`config.mk`:
```
export PLATFORM = asap7
export DESIGN_NAME = ins_fetcher
export DESIGN_NICKNAME = d
export VERILOG_FILES = /design/src/rtl/ins_fetcher.sv
export SDC_FILE = /design/constraint.sdc
export NUM_CORES = 1
export LEC_CHECK = 0
export BUFFER_PORTS_ARGS = -buffer_cell BUFx2_ASAP7_75t_R
export CORE_ASPECT_RATIO = 1.75
export CORE_MARGIN = 1
export CORE_UTILIZATION = 30
export CORNER = TC
export DETAILED_ROUTE_END_ITERATION = 7
export SKIP_CTS_REPAIR_TIMING = 1
export SLEW_MARGIN = 20
export SYNTH_ARGS = -nofsm -noshare
export SYNTH_HDL_FRONTEND = slang
export SYNTH_SLANG_ARGS = --single-unit
```
`constraint.sdc`:
```
# times in ps, capacitances in fF
create_clock -name clk_in -period 742 [get_ports clk_in]
set_input_delay 111.3 -clock clk_in [delete_from_list [all_inputs] [get_ports clk_in]]
set_output_delay 111.3 -clock clk_in [all_outputs]
set_load 1 [all_outputs]
```
`src/rtl/ins_fetcher.sv`:
```
// Sequential instruction fetcher: walks the PC in +4 steps, one outstanding memory request at a time.
// Optional direct-mapped word cache enabled by defining IFETCH_ICACHE_EN.
module ins_fetcher #(
  parameter logic [31:0] RESET_PC     = 32'h0,
  parameter int unsigned ICACHE_LINES = 16
) (
  input  logic        clk_in,
  input  logic        rst_in,
  input  logic        rdy_in,
  output logic        ins_ready,
  output logic [31:0] ins,
  output logic [31:0] pc,
  input  logic        IFetcher_stall,
  input  logic        IFetcher_clear,
  input  logic [31:0] IFetcher_new_addr,
  output logic        mem_req,
  output logic [31:0] mem_addr,
  input  logic        mem_done,
  input  logic [31:0] mem_data
);

  typedef enum logic [1:0] {IDLE, WAIT, DRAIN} state_t;

  state_t      state, state_d;
  logic [31:0] fetch_pc, fetch_pc_d, ins_d, pc_d, mem_addr_d;
  logic        ins_ready_d, mem_req_d;
  logic        consume, hit;
  logic [31:0] hit_data;

  assign consume = ins_ready && !IFetcher_stall;

`ifdef IFETCH_ICACHE_EN
  // ICACHE_LINES must be a power of two, at least 2.
  localparam int IDX_W = $clog2(ICACHE_LINES);
  localparam int TAG_W = 30 - IDX_W;

  logic [31:0]             c_data [ICACHE_LINES];
  logic [TAG_W-1:0]        c_tag  [ICACHE_LINES];
  logic [ICACHE_LINES-1:0] c_vld;
  logic [IDX_W-1:0]        lk_idx, fl_idx;

  assign lk_idx   = fetch_pc[IDX_W+1:2];
  assign fl_idx   = mem_addr[IDX_W+1:2];
  assign hit      = c_vld[lk_idx] && (c_tag[lk_idx] == fetch_pc[31:IDX_W+2]);
  assign hit_data = c_data[lk_idx];

  // Drained responses are still real memory contents, so they fill too.
  always_ff @(posedge clk_in) begin
    if (!rst_in) begin
      c_vld <= '0;
    end else if (rdy_in && mem_done && state != IDLE) begin
      c_vld[fl_idx]  <= 1'b1;
      c_data[fl_idx] <= mem_data;
      c_tag[fl_idx]  <= mem_addr[31:IDX_W+2];
    end
  end
`else
  assign hit      = 1'b0;
  assign hit_data = '0;
`endif

  always_comb begin
    state_d     = state;
    fetch_pc_d  = fetch_pc;
    ins_d       = ins;
    pc_d        = pc;
    ins_ready_d = ins_ready;
    mem_req_d   = mem_req;
    mem_addr_d  = mem_addr;
    if (consume) ins_ready_d = 1'b0;

    case (state)
      IDLE: begin
        if (!ins_ready || consume) begin
          if (hit) begin
            ins_d       = hit_data;
            pc_d        = fetch_pc;
            ins_ready_d = 1'b1;
            fetch_pc_d  = fetch_pc + 32'd4;
          end else begin
            mem_req_d  = 1'b1;
            mem_addr_d = fetch_pc;
            state_d    = WAIT;
          end
        end
      end
      WAIT: begin
        if (mem_done) begin
          ins_d       = mem_data;
          pc_d        = fetch_pc;
          ins_ready_d = 1'b1;
          fetch_pc_d  = fetch_pc + 32'd4;
          mem_req_d   = 1'b0;
          state_d     = IDLE;
        end
      end
      DRAIN: begin
        if (mem_done) begin
          mem_req_d = 1'b0;
          state_d   = IDLE;
        end
      end
      default: state_d = IDLE;
    endcase

    // Redirect wins over everything above; an in-flight request must still complete.
    if (IFetcher_clear) begin
      fetch_pc_d  = IFetcher_new_addr;
      ins_ready_d = 1'b0;
      ins_d       = ins;
      pc_d        = pc;
      case (state)
        WAIT: begin
          if (mem_done) begin
            mem_req_d = 1'b0;
            state_d   = IDLE;
          end else begin
            state_d   = DRAIN;
          end
        end
        DRAIN: ;
        default: begin
          mem_req_d  = 1'b0;
          mem_addr_d = mem_addr;
          state_d    = IDLE;
        end
      endcase
    end
  end

  always_ff @(posedge clk_in) begin
    if (!rst_in) begin
      state     <= IDLE;
      fetch_pc  <= RESET_PC;
      ins       <= '0;
      pc        <= '0;
      ins_ready <= 1'b0;
      mem_req   <= 1'b0;
      mem_addr  <= '0;
    end else if (rdy_in) begin
      state     <= state_d;
      fetch_pc  <= fetch_pc_d;
      ins       <= ins_d;
      pc        <= pc_d;
      ins_ready <= ins_ready_d;
      mem_req   <= mem_req_d;
      mem_addr  <= mem_addr_d;
    end
  end

endmodule

```
Word level (Yosys, flattened, before mapping)
Cells that the tools add are included.
- add/subtract/negate cells: 1
- multipliers: 0
- divide/modulo/power cells: 0
- $lt $le $gt $ge: 0
- equal/unequal tests: 3
- shifts and indexed selects: 0
- mux-type cells: 23
- bitwise gates (word level): 1
- reductions and logical operators: 11
- operators with widths (kind ; count):
    $mux 32 ; 7
    $add 32x3->32 const B ; 1
    $mux 1 ; 8
    $mux 2 ; 4
    $pmux 2 s2 ; 2
    $pmux 1 s2 ; 2
    $reduce_and 4->1 ; 1
    $reduce_bool 2->1 ; 2
    $reduce_and 3->1 ; 1
    $eq 2x1->1 const B ; 1
    $eq 2x2->1 const B ; 1
    $logic_not 1->1 ; 2
    $logic_not 2->1 ; 1
    $ne 2x2->1 const B ; 1
    $reduce_and 2->1 ; 1
    $reduce_or 2->1 ; 1
    $logic_and 1x1->1 ; 1
    $logic_or 1x1->1 ; 1
    $not 1->1 ; 1
- register bits after elaboration: 132
- latch bits: 0
- memory bits (writable): 0
- bits in read-only memories: 0
- input port bits: 70
- output and inout bits: 98
- logic and storage cells: 46
- memories: 0

Depth between registers and ports, before layout
Gate-level depths: netlist (run 1).
- depth after elaboration: 8
- depth in mapped cells: 8
- mapped depth without buffers: 6

Worst setup path before layout (run 1)
OpenSTA, ideal clock, no wires.
- kind: input to register
- start point: in IFetcher_clear
- end point: reg fetch_pc[23]
- setup time: 17.9 ps
- arrival time: 356.5 ps
- required time: 724.1 ps
- path slack: 367.6 ps
- stages on the path: 7
- path buffers: 3
- cells stage by stage: BUFx2 INVx2 AND5x1 BUFx2 BUFx2 AND3x1 OA21x2
- word-level cells in the longest chain between the ends: 2
- elaborated cells between the ends (all ways): 4
- ends and longest elaborated chain (item ; RTL line ; text):
    from (decl) ; 14 ; input logic IFetcher_clear,
    $reduce_bool 2->1 (no line) ; - ;
    $reduce_and 3->1 (no line) ; - ;
    to (signal assigned) ; 142 ; fetch_pc <= fetch_pc_d;
    to (decl) ; 25 ; logic [31:0] fetch_pc, fetch_pc_d, ins_d, pc_d, mem_addr_d;
Parallel ways exist; a longest one is shown, timed or not.
A chain may end at the register's enable or synchronous reset.

Worst setup path after layout (run 1)
- start point: in IFetcher_clear
- end point: reg fetch_pc[8]
Same word-level chain as after synthesis.

==> metrics.md, run 1 <==
| Metric | Value |
|---|---|
| Cell Rows | 83 |
| Via count | 6477 |
| Syn. warnings | 1 |
| Wire length per cell | 2.058 um |
| Horiz. Die Dim | approximately 15 um |
| Synth area leader | DFFHQNx1 |
| Max Cap Viol | 0 |
| I/O pins | 168 |
| Tot GR Track Use | 0.07049 |
| CTS tree | built |
| Post-route clock skew | roughly 6.5 ps |
| Synth Instances | just over 700 |
| Total CTS buffers | 17 |
| Detail Route Antenna Nets | 0 |
| I/O Buffers | between 150 and 200 |
| Register area share after synthesis | 0.4370 |
| Minimum clock period | approximately 420 ps |
| # DRC | 0 |
| Max-slew violation count | 0 |
| Core area | a little under 300 um^2 |
| Int Power | 0.0004671 W |
| Main area contributors after synthesis | DFFHQNx1 (44%), OA211x2 (14%), NAND2x1 (7.3%) |
| Setup CP Type | input pin to flop |
| Crit path top cell by count | AO21x1 |
| FMAX | 2385 MHz |
| Hold/Removal Path Class | input pin to flop |
| GP Congestion | 0.5300 |
| Worst Tran Pin Value | ~220 ps |
| Final Routed Wirelength | ~2100 um |
| # setup viols final | 0 |
| Root Buffer | BUFx8 |
| Num Clock Sinks | roughly 130 |
| Net count, final | slightly above 900 |
| DP HPWL | 1498 um |
| Worst EP arrival | between 400 and 500 ps |
| Global-route wire length before repair | 3263 um |
| Largest net degree at the start of global routing | between 80 and 90 |
| CP endpoint kind | flop |
| VDD IR max | 1.901 mV |
| Die area | 368.8 um^2 |
| Syn Std Cell Area | roughly 90 um^2 |
| Worst EP required | about 800 ps |
| N_diodes | 0 |
| P_leak | ~110 nW |
| Gr ovfl total | 0 |
| Avg Cell Area, Syn | 0.1248 um^2 |
| Register bit total from synthesis | 132 |
| DRT iter0 DRCs | 176 |
| Largest delay contributor family on the critical path | buffers and inverters |
| Hold Violations, Final | 0 |
| Logic pwr share | 0.100 |
| Slew headroom | 0.3156 |
| Vias in the first global route | between 6000 and 7000 |
| Worst skew pair latency | 79 ps |
| Tot Pwr | 0.0006021 W |
| Switch Pwr | 0.0001349 W |
| Power density cells | 5492 nW/um^2 |
| Clk slew on worst S/H paths | 12 ps |
| Net Count, Synth | 776 |
| Critical path, cell by cell | BUFx2, INVx2, AND5x1, BUFx6f, AO21x1, AO21x1, AO22x1, AND2x2 |
| Detailed Routing Iterations Pass 1 | 4 |
| Clock share of power | 0.511 |
| Avg Vias per Cell | 6.313 |
| Area growth syn-to-layout | 24.48% |
| Setup TNS Final | 0 ps |
| Distinct cells, synth | 28 |
| Share of layout cells above drive strength 1 | 0.4628 |
| CTS H-tree lvls | 4 |
| Die H | 24.67 um |
| Worst Setup Start Kind | input pin |
| Switch share | 0.2240 |
| Unrepaired setup endpoints after global routing | no |
| Initial Utilization | 0.3045 |
| Crit path buf inv count | 3 |
| Status | complete, no violations |
| Worst path slowest cell | AND5x1 |
| Sequential power share | 0.389 |
| CP max FO | 25 |
| Post-synth top area share | 0.4370 |
| CTS max path bufs | 2 |
| Largest stage delay on the critical path | between 100 and 150 ps |
| Fin crit share | 0.5652 |
-- power groups by stage --
stage,combinational (W),sequential (W),clock (W)
6_report,0.0000601,0.000234,0.000308
5_1_grt,0.0000638,0.000234,0.000319
4_1_cts,0.0000608,0.000234,0.000313
3_5_place_dp,0.0000604,0.000240,0
3_3_place_gp,0.0000603,0.000240,0
2_1_floorplan,0.0000437,0.000238,0
-- routing by layer --
metal | share of wire | global-route usage | routed length [um] | vias up
M1 | - | - | - | 2628
M2 | 0.38 | 0.1490 | 804 | 3436
M3 | 0.49 | 0.1382 | 1028 | 333
M4 | 0.094 | 0.03099 | 199 | 80
M5 | 0.037 | 0.02765 | 79 | 0
M6 | 0 | 0 | 0 | 0
M7 | 0 | 0 | 0 | -
-- state kept, by name (all words and copies together), names as in the netlist --
signal,cells
fetch_pc,32
ins,32
mem_addr,32
pc,32
state,2
ins_ready,1
mem_req,1
-- cells in the mapped netlist (all sizes together) --
cell / count
AO22: 12
NOR2: 2
XNOR2: 10
OR4: 10
DFFHQN: 132
AO222: 2
OR3: 14
AO221: 2
AO21: 32
AND2: 22
OAI22: 2
AOI21: 1
AND3: 9
AO32: 16
OR5: 2
OR2: 39
NAND2: 73
INV: 140
OAI21: 14
AND5: 1
OA21: 17
BUF: 51
OA211: 103
-- final cells by class --
cell class | count | area (um^2)
inverter | 140 | 6.138
multi-input combinational | 383 | 39.66
clock buffer | 29 | 7.436
tap | 166 | 4.841
sequential | 132 | 38.49
fill | 1470 | 179.6
timing repair buffer | 173 | 12.83
clock inverter | 3 | 0.2479
-- worst paths after layout --
path	cells past startpoint	slack (ps)	start	endpoint
max	8	323	IFetcher_clear	fetch_pc[8]
min	2	66	IFetcher_new_addr[1]	fetch_pc[1]
max reg2reg	6	339	fetch_pc[2]	fetch_pc[20]
min reg2reg	2	74	mem_req	mem_req
-- kinds of logic after synthesis --
group	Yosys count	synth area share
xor gates and xnor gates	10	0.01854
and+or+nand+nor	172	0.1741
buffers and inverters	191	0.1127
AOI/OAI and AO/OA	201	0.2576
DFF	132	0.4370
-- metrics by stage --
step,hold WS (ps),setup WS (ps),instance area (um^2),instances,utilization
2_1_floorplan,70.65,367.6,88.08,706,-
3_3_place_gp,73.44,244.0,102.0,994,0.3525
3_5_place_dp,74.37,242.3,102.0,994,0.3525
4_1_cts,61.42,323.3,109.6,1026,0.3791
5_1_grt,61.09,313.6,109.6,1026,0.3791
6_report,65.67,322.7,109.6,1026,0.3791
-- cell usage in the layout, fill, tap and decap left out --
cell,n
INVx2,1
XNOR2x2,8
AND5x1,1
AO222x2,2
NAND2x1,73
AOI21x1,1
INVx1,139
NOR2x1,2
AND3x1,9
AO22x1,11
AO221x1,2
AND2x2,21
XNOR2x1,2
BUFx3,5
BUFx8,1
BUFx10,2
BUFx6f,2
OR4x1,10
OAI22x1,2
OAI21x1,14
OR3x1,14
BUFx16f,16
DFFHQNx1,132
INVx3,2
AO22x2,1
OA21x2,17
BUFx24,2
OR2x2,39
AO32x1,16
BUFx2,168
AO21x1,32
OR5x1,2
OA211x2,103
BUFx4f,6
INVx5,1
AND2x4,1
Power figures use the tool's default switching activity.
==> inputs of run 2 (changes only) <==
Settings changed: ABC_AREA set to 1.
Clock period 742 ps to 365 ps, I/O delays scaled along.
==> metrics.md, run 2 <==
| Metric | Value |
|---|---|
| Net Count, Synth | 885 |
| Core area | 332.2 um^2 |
| Minimum clock period | 299.2 ps |
| Most used cells in the layout excluding fill and tap cells | BUFx2 (169), DFFHQNx1 (132), INVx1 (126), NAND2x1 (93), NOR2x1 (81) |
| Horiz. Die Dim | ~16 um |
| Switch Pwr | 0.0002939 W |
| Synth area leader | DFFHQNx1 |
| Distinct cells, synth | 29 |
| Hold Crit Start | IFetcher_new_addr[2] |
| Critical R2R Launch | state[1] |
| P_leak | 113.8 nW |
| # fillers | 1686 |
| Switch share | 0.2277 |
| Initial Utilization | 0.3046 |
| Syn Std Cell Area | 101.2 um^2 |
| Crit path from | state[1] |
| Die area | 417.5 um^2 |
| Hold/Removal Path Class | input pin to flop |
| CTS tree | built |
| Slew headroom | 0.3967 |
| Ys flop type | DFFHQNx1 |
| Final Routed Wirelength | 2476 um |
| Largest net degree at the start of global routing | 78 |
| Post-route clock skew | 11.84 ps |
| Status | complete, no violations |
| Cell Rows | 89 |
| Worst Setup Start Kind | flop |
| Total CTS buffers | 17 |
| Worst Tran Pin Value | 193.0 ps |
| Largest delay contributor family on the critical path | compound AO/OA/AOI/OAI gates |
| Main area contributors after synthesis | DFFHQNx1 (38%), NAND2x1 (8.0%), OA211x2 (8.0%) |
| Clk slew on worst S/H paths | 12 ps |
| Worst path slowest cell | DFFHQNx1 |
| Synth cell count leaders | DFFHQNx1 (132), INVx1 (127), NAND2x1 (93), NOR2x1 (81), OA211x2 (69) |
| Register bit total from synthesis | around 130 |
| Vias in the first global route | 6887 |
| Detail Route Antenna Nets | 0 |
| Power density cells | 10480 nW/um^2 |
| Commonest non-fill, non-tap cell in the layout | BUFx2 |
| Net count, final | 1015 |
| Hold slack | 7.053 ps |
| I/O Buffers | 167 |
| Root Buffer | BUFx8 |
| Fin crit share | 0.8197 |
| Worst EP required | ~430 ps |
| Setup CP Type | flop to flop |
| # setup viols final | 0 |
| DP Worst Slack | 71.99 ps |
| Post-synth top area share | 0.3805 |
| FMAX | 3342 MHz |
| Critical path, cell by cell | INVx1, NOR2x1, AND3x1, BUFx10, AO21x1, OA21x2, OA21x2 |
| Avg Cell Area, Syn | about 0.12 um^2 |
| Worst skew pair latency | 84 ps |
| Count leader, synth | DFFHQNx1 |
| Crit path top cell by count | OA21x2 |
| Area growth syn-to-layout | 21.78% |
| CTS H-tree lvls | 4 |
| GP Congestion | roughly 0.56 |
| Max-slew violation count | 0 |
| Register area share after synthesis | 0.3805 |
| Detailed Routing Iterations Pass 1 | 4 |
| Share of layout cells above drive strength 1 | 0.3699 |
| CTS max path bufs | 2 |
| Global-route wire length before repair | 3751 um |
| Final Util | 0.3709 |
| Int Power | approximately 0.0010 W |
| Num Clock Sinks | 132 |
| Synth Instances | 815 |
| Wire length per cell | 2.181 um |
| Clock share of power | 0.539 |
| DRT iter0 DRCs | 123 |
| CP endpoint kind | flop |
| Gr ovfl total | 0 |
| DP HPWL | 1803 um |
| Crit path buf inv count | 2 |
| # DRC | 0 |
| Largest stage delay on the critical path | 66 ps |
| Tot GR Track Use | 0.07257 |
| Tot Pwr | approximately 0.0013 W |
| Async set-reset flop share out of synthesis | 0 |
| VDD IR max | 3.760 mV |
| Setup TNS Final | 0 ps |
| I/O pins | 168 |
| Max Cap Viol | 0 |
| Logic pwr share | 0.097 |
| N_diodes | 0 |
| Die H | roughly 26 um |
| CP max FO | 68 |
| Worst EP arrival | 361 ps |
| Avg Vias per Cell | 6.289 |
| Via count | 7138 |
| Hold Violations, Final | 0 |
| Sequential power share | 0.364 |
| Unrepaired setup endpoints after global routing | no |
| Syn. warnings | 1 |
| Fin worst setup slack | approximately 66 ps |
-- run 2: cell types whose count changed after synthesis, moves of 20 or more --
cell,previous run,this run
AOI21x1,1,30
NAND2x1,73,93
OR4x1,10,33
OR2x2,39,12
NOR2x1,2,81
AOI211x1,0,25
OA211x2,103,69
-- run 2: final timing paths --
path | end | slack (ps) | cells after the start
worst min register to register | mem_addr[21] | 67 | 2
worst max-delay path | fetch_pc[8] | 66 | 7
worst max register to register | fetch_pc[8] | 66 | 7
worst min-delay path | fetch_pc[2] | 7 | 3
-- run 2: cells by family (layout without fill, tap and decap cells) --
group,after synthesis,count (layout),synth area share
and+or+nand+nor,252,252,0.2327
xor gates and xnor gates,14,14,0.02234
DFF,132,132,0.3805
buffers and inverters,202,344,0.1149
AOI/OAI and AO/OA,215,215,0.2496
-- run 2: through the flow --
step	cell area (um^2)	std cells
after global placement	114.4	1104
after CTS	123.2	1135
after detailed placement	114.4	1104
after floorplan	101.2	815
after global routing	123.2	1135
final	123.2	1135
-- run 2: worst register-to-register path, stage by stage (launching register included) --
cell      delay, ps
DFFHQNx1         66
INVx1            22
NOR2x1           17
AND3x1           36
BUFx10           35
AO21x1           66
OA21x2           22
OA21x2           21
-- run 2: power by group through the flow --
stage	clock [W]	sequential, W	combinational, W
2_1_floorplan	0	0.000475	0.000100
3_3_place_gp	0	0.000482	0.000127
3_5_place_dp	0	0.000482	0.000127
4_1_cts	0.000705	0.000470	0.000127
5_1_grt	0.000717	0.000471	0.000133
6_report	0.000695	0.000470	0.000125
-- run 2: cell type report --
class,instances,area (um^2),area share
clock buffers,27,8.165,0.06627
repair buffers,185,14.04,0.1140
flip-flops and latches,132,38.49,0.3124
inverters,128,5.642,0.04580
well taps,178,5.190,0.04213
clock inverters,4,0.6124,0.004970
multi-input cells,481,51.06,0.4144
-- run 2: layer usage --
metal  share of wire  wire [um]  track usage  up-vias
M7                 0          0            0        -
M6                 0          0            0        0
M5             0.041        102      0.02816        2
M4             0.086        212      0.02758      106
M3              0.52       1296       0.1573      335
M2              0.35        863       0.1388     3790
M1                 -          -            -     2905
==> inputs of run 3 (changes only) <==
Clock period 365 ps to 290 ps, I/O delays scaled along.
==> metrics.md, run 3 (synthesized netlist as in run 2, its figures left out) <==
| Metric | Value |
|---|---|
| Status | complete, no violations |
| I/O Buffers | 167 |
| Via count | 7201 |
| Total CTS buffers | 17 |
| Die H | 26.29 um |
| DRT iter0 DRCs | 88 |
| Fin crit share | 0.9429 |
| DP HPWL | 1879 um |
| Avg Vias per Cell | 6.165 |
| Wire length per cell | ~2.1 um |
| Share of layout cells above drive strength 1 | 0.3909 |
| Area growth syn-to-layout | 24.92% |
| Net count, final | 1048 |
| CP max FO | 28 |
| I/O pins | 168 |
| Most used cells in the layout excluding fill and tap cells | BUFx2 (172), DFFHQNx1 (132), INVx1 (126), NAND2x1 (93), NOR2x1 (81) |
| Unrepaired setup endpoints after global routing | no |
| Final Util | 0.3804 |
| # setup viols final | 0 |
| Num Clock Sinks | 132 |
| Largest net degree at the start of global routing | 78 |
| Vias in the first global route | 6966 |
| Max-slew violation count | 0 |
| Detailed Routing Iterations Pass 1 | 4 |
| Global-route wire length before repair | 3773 um |
| Horiz. Die Dim | 15.88 um |
| Power density cells | 12910 nW/um^2 |
| Worst EP arrival | ~330 ps |
| Initial Utilization | 0.3046 |
| Worst skew pair latency | slightly below 80 ps |
| # DRC | 0 |
| Clk slew on worst S/H paths | 13 ps |
| N_diodes | 0 |
| Post-route clock skew | 6.147 ps |
| Minimum clock period | about 270 ps |
| GP Congestion | 0.5546 |
| Max Cap Viol | 0 |
| Die area | 417.5 um^2 |
| P_leak | 120.9 nW |
| Gr ovfl total | 0 |
| Worst Setup Start Kind | flop |
| Hold slack | 3.978 ps |
| Final Routed Wirelength | 2491 um |
| Slew headroom | 0.5523 |
| CTS tree | built |
| Setup TNS Final | 0 ps |
| # fillers | 1641 |
| CTS max path bufs | 2 |
| Commonest non-fill, non-tap cell in the layout | BUFx2 |
| Hold/Removal Path Class | input pin to flop |
| Worst EP required | 350 ps |
| CTS H-tree lvls | 4 |
| Crit path buf inv count | 1 |
| Root Buffer | BUFx8 |
| Tot GR Track Use | 0.07297 |
| Worst Tran Pin Value | 143.3 ps |
| Largest stage delay on the critical path | 75 ps |
| Worst path slowest cell | DFFHQNx1 |
| Largest delay contributor family on the critical path | simple AND/OR/NAND/NOR gates |
| Critical path, cell by cell | XNOR2x1, NAND2x1, AND3x1, BUFx10, NOR2x1, AOI211x1 |
| CP endpoint kind | flop |
| Detail Route Antenna Nets | 0 |
| Setup CP Type | flop to flop |
| Cell Rows | 89 |
| Hold Violations, Final | 0 |
| FMAX | 3657 MHz |
| VDD IR max | 5.209 mV |
| Core area | 332.2 um^2 |
==> run 3: metal layers <==
| metal | wire, um | vias to the layer above | part of all wire | global-route usage |
|---|---|---|---|---|
| M5 | 109 | 2 | 0.044 | 0.03197 |
| M4 | 191 | 105 | 0.077 | 0.02269 |
| M6 | 0 | 0 | 0 | 0 |
| M3 | 1309 | 322 | 0.53 | 0.1579 |
| M7 | 0 | - | 0 | 0 |
| M1 | - | 2971 | - | - |
| M2 | 880 | 3801 | 0.35 | 0.1411 |
==> run 3: worst reg2reg max path: stages, from the launching register on <==
cell and delay [ps]:
DFFHQNx1 75, XNOR2x1 38, NAND2x1 18, AND3x1 40
BUFx10 37, NOR2x1 33, AOI211x1 17
==> run 3: worst paths after layout <==
path	to	depth (start not counted)	start	slack (ps)
max	mem_addr[16]	6	state[0]	17
max reg2reg	mem_addr[16]	6	state[0]	17
min	fetch_pc[22]	4	IFetcher_new_addr[22]	4
min reg2reg	mem_addr[1]	1	fetch_pc[1]	63
==> run 3: per-stage QoR <==
stage / cells / power [W] / setup WS [ps] / area (um^2)
after floorplan: 815 / 0.0007237 / 31.85 / 101.2
after global placement: 1133 / 0.0007730 / 21.13 / 117.5
after detailed placement: 1133 / 0.0007737 / 18.36 / 117.5
after CTS: 1164 / 0.001641 / 19.78 / 126.1
after global routing: 1168 / 0.001670 / 2.716 / 126.4
final: 1168 / 0.001631 / 16.55 / 126.4
==> run 3: final cells by class <==
class	instances	area (um^2)	area share
Tap cell	178	5.190	0.04107
Clock inverter	4	0.4228	0.003346
Inverter	128	5.642	0.04465
Timing Repair Buffer	218	17.45	0.1381
Clock buffer	27	8.121	0.06426
Multi-Input combinational cell	481	51.06	0.4040
Sequential cell	132	38.49	0.3046
==> run 3: where the power goes <==
part / switching, W / internal [W] / leakage (nW)
registers: 0.0000131 / 0.000575 / 29.2
logic: 0.0000944 / 0.0000757 / 78.4
clock network: 0.000267 / 0.000606 / 13.3
